--- config.mk ---
export PLATFORM = ihp-sg13g2
export DESIGN_NAME = wb_write_arbiter
export DESIGN_NICKNAME = d
export VERILOG_FILES = /design/src/rtl/wb_pkg.sv /design/src/rtl/wb_queue.sv /design/src/rtl/wb_write_arbiter.sv
export SDC_FILE = /design/constraint.sdc
export NUM_CORES = 1
export LEC_CHECK = 0
export ABC_CLOCK_PERIOD_IN_PS = 1800
export BUFFER_PORTS_ARGS = -buffer_cell sg13g2_buf_2
export CORE_MARGIN = 20
export CORE_UTILIZATION = 40
export CTS_CLUSTER_SIZE = 8
export DETAILED_ROUTE_END_ITERATION = 16
export SYNTH_ARGS = -nofsm -noshare
export SYNTH_HDL_FRONTEND = slang
export SYNTH_HIERARCHICAL = 1
export SYNTH_SLANG_ARGS = --single-unit
--- constraint.sdc ---
create_clock -name clk -period 1.8 [get_ports clk]
set_clock_uncertainty 0.15 [all_clocks]
set_input_delay 0.36 -clock clk [delete_from_list [all_inputs] [get_ports clk]]
set_output_delay 0.36 -clock clk [all_outputs]
set_load 0.02 [all_outputs]
--- src/rtl/wb_pkg.sv ---
// wb_pkg: shared constants and the queued-write entry type for the writeback
// arbiter. Imported by wb_queue and wb_write_arbiter.
//   QDEPTH       - auxiliary write queue depth
//   STARVE_LIMIT - consecutive starved cycles before a writeback bubble is requested
//   PC_REG       - register index that aliases the program counter
package wb_pkg;

  localparam int QDEPTH       = 4;
  localparam int STARVE_LIMIT = 8;
  localparam logic [3:0] PC_REG = 4'hF;

  // Occupancy counter width (0..QDEPTH) and slot index width.
  localparam int CW = $clog2(QDEPTH + 1);
  localparam int IW = $clog2(QDEPTH);
  // Starvation counter only needs to reach STARVE_LIMIT-1.
  localparam int SW = $clog2(STARVE_LIMIT);

  typedef struct packed {
    logic [3:0]  wa;
    logic [31:0] wd;
    logic        live;   // cleared when a younger primary write supersedes it
  } wb_entry_t;

endpackage

--- src/rtl/wb_queue.sv ---
// wb_queue: in-order queue of auxiliary register writes with kill/match logic.
// Slot 0 is always the head; a pop shifts the remaining entries down.
// Optional forwarding lookup when WB_FWD_EN is defined.
// Ports:
//   clk, reset                   - clock, synchronous active-high reset
//   push_i, push_wa_i, push_wd_i - enqueue (caller guarantees space)
//   pop_i                        - drop the head entry
//   kill_i, kill_wa_i            - clear live on queued entries targeting kill_wa_i
//   count_o                      - registered occupancy
//   head_wa_o/wd_o/live_o        - head entry contents
//   fwd_ra*_i, fwd_hit*_o, fwd_rd*_o - youngest live match lookup (WB_FWD_EN)
//   pending_o                    - per-register live-write flags, r0..r14
module wb_queue
  import wb_pkg::*;
(
  input  logic          clk,
  input  logic          reset,
  input  logic          push_i,
  input  logic [3:0]    push_wa_i,
  input  logic [31:0]   push_wd_i,
  input  logic          pop_i,
  input  logic          kill_i,
  input  logic [3:0]    kill_wa_i,
  output logic [CW-1:0] count_o,
  output logic [3:0]    head_wa_o,
  output logic [31:0]   head_wd_o,
  output logic          head_live_o,
`ifdef WB_FWD_EN
  input  logic [3:0]    fwd_ra1_i,
  input  logic [3:0]    fwd_ra2_i,
  output logic          fwd_hit1_o,
  output logic          fwd_hit2_o,
  output logic [31:0]   fwd_rd1_o,
  output logic [31:0]   fwd_rd2_o,
`endif
  output logic [14:0]   pending_o
);

  wb_entry_t         ent_q [QDEPTH];
  wb_entry_t         ent_d [QDEPTH];
  logic [CW-1:0]     cnt_q, cnt_d;
  logic [QDEPTH-1:0] vld;

  always_comb begin
    for (int i = 0; i < QDEPTH; i++) vld[i] = (i < int'(cnt_q));
  end

  // Kill first, then pop, then push: a same-edge enqueue lands after the
  // kill, so the aux result (the younger write) stays live.
  always_comb begin
    ent_d = ent_q;
    cnt_d = cnt_q;
    for (int i = 0; i < QDEPTH; i++)
      if (kill_i && vld[i] && ent_q[i].wa == kill_wa_i) ent_d[i].live = 1'b0;
    if (pop_i && cnt_q != '0) begin
      for (int i = 0; i < QDEPTH - 1; i++) ent_d[i] = ent_d[i+1];
      ent_d[QDEPTH-1] = '0;
      cnt_d = cnt_q - 1'b1;
    end
    if (push_i && cnt_d < CW'(QDEPTH)) begin
      ent_d[cnt_d[IW-1:0]] = '{wa: push_wa_i, wd: push_wd_i, live: 1'b1};
      cnt_d = cnt_d + 1'b1;
    end
  end

  always_ff @(posedge clk) begin
    if (reset) begin
      cnt_q <= '0;
      for (int i = 0; i < QDEPTH; i++) ent_q[i] <= '0;
    end else begin
      cnt_q <= cnt_d;
      ent_q <= ent_d;
    end
  end

  assign count_o     = cnt_q;
  assign head_wa_o   = ent_q[0].wa;
  assign head_wd_o   = ent_q[0].wd;
  assign head_live_o = ent_q[0].live;

  // Built from queue state only; the PC alias never shows as pending.
  always_comb begin
    pending_o = '0;
    for (int n = 0; n < 15; n++)
      for (int i = 0; i < QDEPTH; i++)
        if (vld[i] && ent_q[i].live && ent_q[i].wa == 4'(n)) pending_o[n] = 1'b1;
  end

`ifdef WB_FWD_EN
  // Ascending scan so the youngest (highest slot) match wins.
  always_comb begin
    fwd_hit1_o = 1'b0;
    fwd_rd1_o  = '0;
    fwd_hit2_o = 1'b0;
    fwd_rd2_o  = '0;
    for (int i = 0; i < QDEPTH; i++) begin
      if (vld[i] && ent_q[i].live) begin
        if (ent_q[i].wa == fwd_ra1_i && fwd_ra1_i != PC_REG) begin
          fwd_hit1_o = 1'b1;
          fwd_rd1_o  = ent_q[i].wd;
        end
        if (ent_q[i].wa == fwd_ra2_i && fwd_ra2_i != PC_REG) begin
          fwd_hit2_o = 1'b1;
          fwd_rd2_o  = ent_q[i].wd;
        end
      end
    end
  end
`endif

endmodule

--- src/rtl/wb_write_arbiter.sv ---
// wb_write_arbiter: merges the pipeline writeback port with a queue of
// auxiliary (mul/load) results onto a single register-file write port.
// Primary writes win; the queue drains when the primary port is idle.
// Writes to register 15 are redirected to the PC write port.
// Optional macro WB_FWD_EN adds a forwarding lookup into the queue.
// Ports:
//   clk, reset                      - clock, synchronous active-high reset
//   wb_we, wb_wa, wb_wd             - primary writeback request
//   aux_valid/ready, aux_wa, aux_wd - auxiliary producer handshake
//   we3, wa3, wd3                   - registered register-file write
//   pc_we, pc_wd                    - registered PC write
//   fwd_ra*, fwd_hit*, fwd_rd*      - queue forwarding (WB_FWD_EN only)
//   pending                         - r0..r14 have a live queued write
//   wb_stall                        - one-cycle bubble request after starvation
module wb_write_arbiter
  import wb_pkg::*;
(
  input  logic        clk,
  input  logic        reset,
  input  logic        wb_we,
  input  logic [3:0]  wb_wa,
  input  logic [31:0] wb_wd,
  input  logic        aux_valid,
  output logic        aux_ready,
  input  logic [3:0]  aux_wa,
  input  logic [31:0] aux_wd,
  output logic        we3,
  output logic [3:0]  wa3,
  output logic [31:0] wd3,
  output logic        pc_we,
  output logic [31:0] pc_wd,
  output logic [14:0] pending,
`ifdef WB_FWD_EN
  input  logic [3:0]  fwd_ra1,
  input  logic [3:0]  fwd_ra2,
  output logic        fwd_hit1,
  output logic        fwd_hit2,
  output logic [31:0] fwd_rd1,
  output logic [31:0] fwd_rd2,
`endif
  output logic        wb_stall
);

  logic [CW-1:0] q_cnt;
  logic [3:0]    head_wa;
  logic [31:0]   head_wd;
  logic          head_live;
  logic          nonempty, push, pop;
  logic          sel_vld;
  logic [3:0]    sel_wa;
  logic [31:0]   sel_wd;
  logic          we3_q, pc_we_q, stall_q, stall_d;
  logic [3:0]    wa3_q;
  logic [31:0]   wd3_q, pc_wd_q;
  logic [SW-1:0] scnt_q, scnt_d;

  // Ready depends only on the registered count, so a full queue stays
  // not-ready even in a cycle where the head drains.
  assign nonempty  = (q_cnt != '0);
  assign aux_ready = (q_cnt < CW'(QDEPTH));
  assign push      = aux_valid && aux_ready;
  assign pop       = !wb_we && nonempty;

  wb_queue u_queue (
    .clk         (clk),
    .reset       (reset),
    .push_i      (push),
    .push_wa_i   (aux_wa),
    .push_wd_i   (aux_wd),
    .pop_i       (pop),
    .kill_i      (wb_we),
    .kill_wa_i   (wb_wa),
    .count_o     (q_cnt),
    .head_wa_o   (head_wa),
    .head_wd_o   (head_wd),
    .head_live_o (head_live),
`ifdef WB_FWD_EN
    .fwd_ra1_i   (fwd_ra1),
    .fwd_ra2_i   (fwd_ra2),
    .fwd_hit1_o  (fwd_hit1),
    .fwd_hit2_o  (fwd_hit2),
    .fwd_rd1_o   (fwd_rd1),
    .fwd_rd2_o   (fwd_rd2),
`endif
    .pending_o   (pending)
  );

  // A killed head still takes its drain slot but issues nothing.
  always_comb begin
    sel_vld = 1'b0;
    sel_wa  = wb_wa;
    sel_wd  = wb_wd;
    if (wb_we) begin
      sel_vld = 1'b1;
    end else if (pop) begin
      sel_vld = head_live;
      sel_wa  = head_wa;
      sel_wd  = head_wd;
    end
  end

  // Counts consecutive edges where the queue was starved by the primary port.
  // The stall cycle itself always restarts the count.
  always_comb begin
    stall_d = 1'b0;
    scnt_d  = '0;
    if (!stall_q && nonempty && wb_we) begin
      if (scnt_q == SW'(STARVE_LIMIT - 1)) stall_d = 1'b1;
      else                                  scnt_d  = scnt_q + 1'b1;
    end
  end

  always_ff @(posedge clk) begin
    if (reset) begin
      we3_q   <= 1'b0;
      wa3_q   <= '0;
      wd3_q   <= '0;
      pc_we_q <= 1'b0;
      pc_wd_q <= '0;
      scnt_q  <= '0;
      stall_q <= 1'b0;
    end else begin
      we3_q   <= sel_vld && (sel_wa != PC_REG);
      pc_we_q <= sel_vld && (sel_wa == PC_REG);
      if (sel_vld && sel_wa != PC_REG) begin
        wa3_q <= sel_wa;
        wd3_q <= sel_wd;
      end
      if (sel_vld && sel_wa == PC_REG) pc_wd_q <= sel_wd;
      scnt_q  <= scnt_d;
      stall_q <= stall_d;
    end
  end

  assign we3      = we3_q;
  assign wa3      = wa3_q;
  assign wd3      = wd3_q;
  assign pc_we    = pc_we_q;
  assign pc_wd    = pc_wd_q;
  assign wb_stall = stall_q;

endmodule

Word-level counts from Yosys, hierarchy flattened
Index checks and enable logic that the tools add are counted.

cells by class
  $add $sub $neg = 3
  multipliers = 0
  div/mod/pow operators = 0
  $lt $le $gt $ge = 8
  equality and inequality tests = 63
  shift-type cells = 0
  multiplexer cells = 78
  bitwise logic cells = 2
  reductions and logical operators = 90

operator list
  operator                                                    number
  two-way mux 148 bit                                         2
  bitwise mux 148 bit                                         1
  == test 4 bit, second input constant                        29
  logical AND 1 bit                                           81
  demux 37 bit (select 2 bit)                                 1
  two-way mux 1 bit                                           67
  == test 4 x 3 -> 1 bit, second input constant               16
  two-way mux 32 bit                                          2
  two-way mux 37 bit                                          1
  == test 4 x 2 -> 1 bit, second input constant               8
  == test 4 x 1 -> 1 bit, second input constant               4
  == test 4 bit                                               4
  logical NOT 4 bit                                           4
  two-way mux 4 bit                                           2
  adder 3 x 1 -> 3 bit, second input constant                 2
  less-than comparator 1 x 3 -> 1 bit, first input constant   2
  less-than comparator 2 x 3 -> 1 bit, first input constant   2
  less-than comparator 3 bit, second input constant           2
  two-way mux 3 bit                                           2
  != test 4 bit, second input constant                        1
  == test 3 bit, second input constant                        1
  >= comparator 3 bit, second input constant                  1
  less-than comparator 3 x 1 -> 1 bit, second input constant  1
  inverter 2 -> 3 bit                                         1
  other kinds (6)                                             7

word-level totals
  flip-flop bits (word level) = 225
  bits in latches = 0
  memory bits (writable) = 0
  memory bits (read-only) = 0
  bits of input ports = 76
  output and inout bits = 87
  word-level logic and storage cells = 264
  memories = 0

Longest topological paths before layout
Gate-level depths: netlist of run 1.

  word-level depth = 11
  depth in mapped cells = 12
  gate-level depth less buffers = 7

Modules after synthesis
The synthesis of run 1 kept the hierarchy.

modules (own cells, without submodules)
  module            times used  cells an instance  area an instance (sq um)  seq. area each (sq um)
  wb_queue          1           993                16309.4                   7397.3
  wb_write_arbiter  1           348                6415.7                    3625.2

Worst setup path before layout of run 1
OpenSTA, ideal clock, no wires.

  path kind = input port to flip-flop
  start point = in wb_we
  end point = reg u_queue/ent_q[102] (netlist bit)
  setup time = 130 ps
  data arrival time = 1441 ps
  required time = 1520 ps
  path slack = 79 ps
  stages on the path = 12
  buffers on the path = 6
  cells stage by stage = buf_8 > buf_2 > buf_2 > nor2_1 > buf_8 > nand2b_2 > mux2_1 > nand2b_1 > buf_4 > buf_4 > nor2_1 > nor3_1

on the way
  longest elaborated chain between the ends = 11
  elaborated cells on any way between the ends = 15
  those cells by class = order compare: 3; mux: 6; bitwise: 1; reduce/logical: 5

ends and longest elaborated chain
  item                                                                                              RTL line                RTL
  start: declaration                                                                                wb_write_arbiter.sv:20  input logic wb_we,
  logical NOT 1 bit (*)                                                                             wb_write_arbiter.sv:62  assign pop = !wb_we && nonempty;
  logical AND 1 bit (*)                                                                             wb_write_arbiter.sv:62
  named net pop                                                                                     wb_write_arbiter.sv:48  logic nonempty, push, pop;
  logical AND 1 bit (*)                                                                             wb_queue.sv:55          if (pop_i && cnt_q != '0) begin
  two-way mux 3 bit                                                                                 wb_queue.sv:55
  inverter 2 -> 3 bit (implied by the code)                                                         wb_queue.sv:61          ent_d[cnt_d[IW-1:0]] = '{wa: push_wa_i, wd: push_wd_i, live: 1'b1};
  >= comparator 3 bit (implied by the code) or less-than comparator 3 x 1 -> 1 bit (tied branches)  wb_queue.sv:61
  logical AND 1 bit (implied by the code)                                                           wb_queue.sv:61
  two-way mux 37 bit (implied by the code)                                                          wb_queue.sv:61
  demux 37 bit (select 2 bit)                                                                       wb_queue.sv:61
  bitwise mux 148 bit                                                                               wb_queue.sv:61
  two-way mux 148 bit (*)                                                                           wb_queue.sv:60          if (push_i && cnt_d < CW'(QDEPTH)) begin
  end signal: assignment                                                                            wb_queue.sv:72          ent_q <= ent_d;
  end: declaration                                                                                  wb_queue.sv:39          wb_entry_t ent_q [QDEPTH];

Mark *: on every way through the listed nets, which the timed path passes. The rest lies on a longest branch.
A chain may end at the register's enable or synchronous reset.

Worst setup path after layout of run 1
  start point = reg u_queue.cnt_q[2], in the netlist u_queue/count_o[2]
  end point = out pending[10]

on the way
  longest elaborated chain between the ends = 7
  elaborated cells on any way between the ends = 16
  those cells by class = order compare: 4; mux: 4; reduce/logical: 8

ends and longest elaborated chain
  item                                 RTL line                RTL
  start: declaration                   wb_queue.sv:41          logic [CW-1:0] cnt_q, cnt_d;
  start signal: assignment             wb_queue.sv:71          cnt_q <= cnt_d;
  less-than comparator 1 x 3 -> 1 bit  wb_queue.sv:45          for (int i = 0; i < QDEPTH; i++) vld[i] = (i < int'(cnt_q));
  logical AND 1 bit (2 in series)      wb_queue.sv:86          if (vld[i] && ent_q[i].live && ent_q[i].wa == 4'(n)) pending_o[n] = 1'b1;
  two-way mux 1 bit (3 in series)      wb_queue.sv:86
  two-way mux 1 bit (*)                wb_queue.sv:86
  end: declaration                     wb_write_arbiter.sv:32  output logic [14:0] pending,

Every way passes the cells marked *; elsewhere a longest branch is shown, timed or not.

==> results of run 1 <==
==> state kept, by name (all words and copies together) (netlist names) <==
register / flops
wa3: 4
u_queue/ent_q: 111
u_queue/count_o: 3
u_queue/head_wa_o: 4
scnt_q: 3
u_queue/head_wd_o: 32
wb_stall: 1
wd3: 32
u_queue/head_live_o: 1
pc_we: 1
we3: 1
pc_wd: 32
==> tightest hold or removal path, cell delays in order <==
cell and delay (ns):
buf_2 0.08, nand2_1 0.04, a21oi_1 0.05
==> cell families after synthesis <==
kind of cell	after synthesis	share of synthesized area (%)
flip-flops	225	48.50
buffers and inverters	242	11.35
XOR/XNOR	19	1.214
AO/OA/AOI/OAI	189	9.508
multiplexers	111	8.862
other	2	0.06387
AND/OR/NAND/NOR	553	20.50
==> report_power, final <==
group | internal (mW) | switching, mW
Clock | 3.03 | 1.56
Combinational | 0.464 | 0.600
Sequential | 7.10 | 0.132
Total | 10.6 | 2.29
==> cell type report <==
class | count | area [um^2]
Clock buffer | 42 | 1709
Clock inverter | 1 | 5.443
Fill cell | 3271 | 28240
Inverter | 82 | 446.3
Multi-Input combinational cell | 872 | 9206
Sequential cell | 225 | 11030
Tie cell | 225 | 1633
Timing Repair Buffer | 362 | 3524
==> timing repair <==
action | 4_1_cts | 5_1_grt
pin swaps | 8 | 20
setup endpoints to repair | 15 | 95
setup buffers | 10 | 9
gates cloned | 0 | 0
resized for setup | 11 | 17
==> how the worst min path moves through the flow <==
stage / end / slack (ns) / cells past startpoint
floorplan: scnt_q[0]$_SDFF_PP0_ / 0.11 / 1
global placement: scnt_q[0]$_SDFF_PP0_ / 0.12 / 1
detailed placement: scnt_q[0]$_SDFF_PP0_ / 0.12 / 1
CTS: u_queue/ent_q[10]$_SDFF_PP0_ / 0.09 / 3
global route: u_queue/ent_q[10]$_SDFF_PP0_ / 0.08 / 3
finish: u_queue/ent_q[8]$_SDFF_PP0_ / 0.12 / 3
==> placed cells by master, fill, tap and decap left out, types with 54 or more instances in the layout <==
cell      count
o21ai_1      54
inv_1        83
nor3_1      105
dfrbpq_1    222
nor2_1      234
mux2_1      111
buf_2       204
buf_1       113
tiehi       225
a221oi_1     76
==> synthesized netlist by cell type, types with 5 or more instances <==
cell type | instances | area, um^2
buf_1 | 84 | 609.6
dfrbpq_1 | 225 | 11020
o21ai_1 | 54 | 489.9
inv_1 | 82 | 446.3
xnor2_1 | 16 | 232.2
nand4_1 | 10 | 108.9
nand2_1 | 45 | 326.6
nor3_1 | 112 | 1016
nor2b_1 | 11 | 99.79
nand3_1 | 46 | 417.3
mux2_1 | 111 | 2014
buf_4 | 25 | 362.9
nor2_2 | 7 | 76.20
a21oi_1 | 48 | 435.5
buf_2 | 6 | 54.43
nor3_2 | 10 | 163.3
and2_1 | 5 | 45.36
a221oi_1 | 76 | 1103
buf_8 | 43 | 1014
a22oi_1 | 7 | 75.94
nand2b_1 | 50 | 453.6
nor2_1 | 240 | 1742
==> metal layers <==
layer / vias up / track usage, % / share of wire, %
Metal3: 223 / 14.37 / 47
Metal5: - / 0 / 0
Metal1: 5428 / - / -
Metal2: 4645 / 19.22 / 49
Metal4: 0 / 0.3006 / 3.1
==> through the flow <==
| stage | instance area [um^2] | instances | utilization, % | hold WS (ns) | worst slack, ns |
|---|---|---|---|---|---|
| finish | 27550 | 1809 | 49.38 | 0.1189 | 0.01893 |
| CTS | 27430 | 1800 | 49.16 | 0.09327 | 0.003303 |
| floorplan | 24340 | 1564 | - | 0.1054 | 0.07908 |
| global placement | 25560 | 1747 | 45.81 | 0.1196 | 0.07345 |
| detailed placement | 25560 | 1747 | 45.81 | 0.1190 | 0.02101 |
| global route | 27550 | 1809 | 49.38 | 0.08311 | -0.1031 |
==> impl_metrics.toml, run 1 <==
[drt]
vias = 10300
wl_metal2_um = 24730
metal4WireLength_um = 1572
via_per_inst = 5.692
metal3WireLength_um = 23700
drt_iter0_markers = 441
dr.pass1.iters = 4
postRouteAntennaNets = 0
drt-total-wl_um = 50010
wl_per_cell_um = 27.64
route.detailed.drc = 0

[worst_setup_path]
arrival_ns = 1.27
crit_path_end = "pending[10]"
crit_required_ns = 1.29
critPathKind = "reg -> out"
crit_buf_inv = 2
end_kind = "primary output"
startpoint = "u_queue/count_o[2]$_SDFF_PP0_"
critPathMaxFanout = 4
r2r-end = "u_queue/ent_q[22]$_SDFF_PP0_"
slowest_delay_ns = 0.19
crit_chain = "buf_8 > or2_1 > nand2_2 > nor3_2 > a221oi_1 > o21ai_1 > buf_2"
worstRegToRegCells = 12
r2r-start = "u_queue/count_o[2]$_SDFF_PP0_"
worstSetupPathDepth = 7
r2r_slack_ns = 0.11
startpoint_type = "flop"
worst_path_dominant_cell_family = "simple AND/OR/NAND/NOR gates"
cpMaxStageDelayCell = "dfrbpq_2"

[sta]
rsz0062_at_grt = "yes"
drv_fanout = 0
timing.fmax_ghz = 0.5615
setup_viol = 0
finalHoldViolations = 0
fin_crit_ns = 1.781
drv_slew = 0
fin_tns_setup_ns = 0
maxSlewHeadroom_pct = 88.83
worst_pin_slew_ns = 0.2802
timing.final.crit_share_pct = 98.95

[yosys]
yosysWarnings = 4
syn_area_um2 = 22730
synthFlopType = "dfrbpq_1"
postSynthAreaPerCell_um2 = 16.95
ys_types = 36
syn_inst = 1341
synth_seq_area_share_pct = 48.50
ys_ff_latch = 225

[clock_tree]
clk_pin_slew_ns = 0.02
hold_buffers = 0
cts-root-buf = "buf_8"
cts_buffers = 38
cts_tree = "done"
clock_latency_ns = 0.29
htree_levels = 3
clock_sinks = 225
clock_path_buffers = 3

[floorplanning]
core-area_um2 = 55800
taps = 0
initial_core_util_pct = 40.73
dieArea_um2 = 77480
die_x_um = 278.4
die_h_um = 278.4
row_count = 62
ios = 163

[placed_design]
gp_congestion = 0.4893
place_hpwl_um = 39740
port_buffers = 162

[global_route]
grt_pass1_vias = 10780
grt_pass1_wl_um = 75740
grt_overflow_total = 0
grtUsageTotal_pct = 8.351
antenna_found_initial = 0
grt_max_degree = 9

[pwr]
vdd_drop_max_mv = 7.026
power.total_mw = 12.88
p_leak_nw = 1913
power_density_nw_per_um2 = 467.4

[min_path]
hp-start = "aux_wd[7]"
holdCritPathClass = "in -> reg"

[layout]
area_delta_synth_final_pct = 21.24
finalNetCount = 1882
final_layout_size_suffix_gt1_share_pct = 18.79
n_antenna_cell = 0

[status]
status = "complete, no violations"

[run]
cap_violations = 0
No activity file was read; power rests on OpenSTA's default activity.
==> run 2, diff against run 1 <==
CORE_UTILIZATION = 39   (was 40)
PLACE_DENSITY = 0.66   (was unset)
==> run 2 against run 1 <==
The flow now finishes with violations (setup timing). Flip-flop and latch count did not move. Routed wire length barely moved. Design area barely moved. Final cell count fell by 0.28%. First-iteration DRC count rose by 32%. Register-to-register slack barely moved. Via count barely moved. Critical path type unchanged.
==> impl_metrics.toml, run 2 (same netlist as run 1, synthesis figures left out) <==
[drt]
wl_metal2_um = 25460
dr.pass1.iters = 4
drt_iter0_markers = 584
metal3WireLength_um = 23240
via_per_inst = 5.708
postRouteAntennaNets = 0
wl_per_cell_um = 27.72
metal4WireLength_um = 1307
drt-total-wl_um = 50010
route.detailed.drc = 0
vias = 10300

[worst_setup_path]
slowest_delay_ns = 0.22
worstSetupPathDepth = 8
arrival_ns = 1.30
critPathMaxFanout = 6
critPathKind = "reg -> out"
startpoint = "u_queue/count_o[2]$_SDFF_PP0_"
worstRegToRegCells = 12
cpMaxStageDelayCell = "dfrbpq_2"
startpoint_type = "flop"
end_kind = "primary output"
crit_path_end = "pending[3]"
worst_path_dominant_cell_family = "buffers and inverters"
r2r-end = "u_queue/ent_q[55]$_SDFF_PP0_"
r2r_slack_ns = 0.10
crit_required_ns = 1.29
crit_chain = "buf_8 > a21o_1 > nand4_1 > buf_4 > nor2_1 > a221oi_1 > o21ai_1 > buf_2"
crit_buf_inv = 3
r2r-start = "u_queue/count_o[2]$_SDFF_PP0_"

[pwr]
p_int_mw = 10.59
power.total_mw = 12.86
p_leak_nw = 2028
sequentialPowerShare_pct = 56.2
vdd_drop_max_mv = 7.350
swShare_pct = 17.68
combPwrFrac_pct = 8.3
power_switching_mw = 2.273
power_density_nw_per_um2 = 466.8
p_clk_share_pct = 35.5

[status]
status = "finished with violations"
violations = "setup timing"

[layout]
mostFrequentLayoutCells = "233 x nor2_1, 225 x tiehi, 222 x dfrbpq_1"
final_layout_size_suffix_gt1_share_pct = 17.85
largest_reg_flops = 111
n_antenna_cell = 0
fill_cells = 3336
finalNetCount = 1877
top_register = "u_queue/ent_q"
stdcell_count = 1804
final_common_cell = "nor2_1"
area_delta_synth_final_pct = 21.25

[sta]
setup_viol = 1
timing.fmax_ghz = 0.5522
finalHoldViolations = 0
drv_fanout = 0
worst_slack_ns = -0.01089
rsz0062_at_grt = "yes"
drv_slew = 0
timing.final.crit_share_pct = 100.6
fin_crit_ns = 1.811
worst_pin_slew_ns = 0.2679
maxSlewHeadroom_pct = 89.32

[global_route]
grtUsageTotal_pct = 8.107
grt_pass1_vias = 10640
grt_pass1_wl_um = 75680
antenna_found_initial = 0
grt_overflow_total = 0
grt_max_degree = 9

[clock_tree]
clock_sinks = 225
clk_pin_slew_ns = 0.03
cts-root-buf = "buf_8"
cts_tree = "done"
cts_buffers = 38
htree_levels = 3
clock_latency_ns = 0.29
clock_path_buffers = 3
hold_buffers = 0

[placed_design]
place_hpwl_um = 39940
port_buffers = 162
dp.cells = 1749
gp_congestion = 0.5392

[floorplanning]
core-area_um2 = 57380
row_count = 63
taps = 0
die_h_um = 281.4
initial_core_util_pct = 39.60
die_x_um = 281.4
dieArea_um2 = 79180
ios = 163

[run]
cap_violations = 0

[min_path]
holdCritPathClass = "in -> reg"
## run 2: worst register-to-register path: stages (launching register included)
cell and delay (ns):
dfrbpq_2 0.21, buf_1 0.08, buf_1 0.08, nor3_2 0.12, nor2_2 0.07, buf_8 0.09
nand2b_2 0.03, buf_1 0.12, and4_1 0.21, buf_8 0.12, buf_4 0.13, nor2_1 0.05
nor3_1 0.10
## run 2: area by class of cell
type / instances / area [um^2] / share of cell area (%)
clock inverter: 1 / 5.443 / 0.01976
clock buffer: 42 / 1709 / 6.203
tie: 225 / 1633 / 5.927
multi-input combinational: 872 / 9195 / 33.37
inverter: 82 / 446.3 / 1.620
sequential: 225 / 11030 / 40.02
timing repair buffer: 357 / 3536 / 12.83
## run 2: how the worst min path moves through the flow
stage                                         to            startpoint  cells past startpoint
CTS                 u_queue/ent_q[12]$_SDFF_PP0_            aux_wd[11]                      3
global placement            scnt_q[0]$_SDFF_PP0_  scnt_q[0]$_SDFF_PP0_                      1
finish              u_queue/ent_q[16]$_SDFF_PP0_            aux_wd[15]                      3
floorplan                   scnt_q[0]$_SDFF_PP0_  scnt_q[0]$_SDFF_PP0_                      1
detailed placement          scnt_q[0]$_SDFF_PP0_  scnt_q[0]$_SDFF_PP0_                      1
global route        u_queue/ent_q[16]$_SDFF_PP0_            aux_wd[15]                      3
## run 2: through the flow
step | utilization (%) | hold slack, ns | setup WS, ns | area [um^2] | TNS [ns]
global route | 48.02 | 0.07999 | -0.1012 | 27550 | -1.045
floorplan | - | 0.1054 | 0.07908 | 24340 | 0
detailed placement | 44.63 | 0.1251 | 0.05985 | 25610 | 0
global placement | 44.63 | 0.1187 | 0.07594 | 25610 | 0
finish | 48.02 | 0.1193 | -0.01089 | 27550 | -0.01089
CTS | 47.82 | 0.09888 | -0.0004284 | 27440 | -0.0004284
## run 2: power groups by stage
stage / combinational [mW] / sequential, mW / clock (mW)
6_report: 1.07 / 7.22 / 4.57
5_1_grt: 1.18 / 7.25 / 4.79
4_1_cts: 1.06 / 7.23 / 4.60
3_5_place_dp: 1.05 / 7.29 / 0
3_3_place_gp: 1.03 / 7.28 / 0
2_1_floorplan: 0.728 / 7.25 / 0
## run 2: repair_timing
item | 4_1_cts | 5_1_grt
pin swaps | 4 | 9
endpoints found under the setup margin | 15 | 36
resized for setup | 9 | 17
setup buffers | 7 | 6
## run 2: routing by layer
layer / vias up / GRT usage, % / part of all wire [%]
Metal4: 4 / 0.1190 / 2.6
Metal3: 203 / 13.41 / 46
Metal2: 4666 / 19.54 / 51
Metal5: - / 0 / 0.0080
Metal1: 5424 / - / -
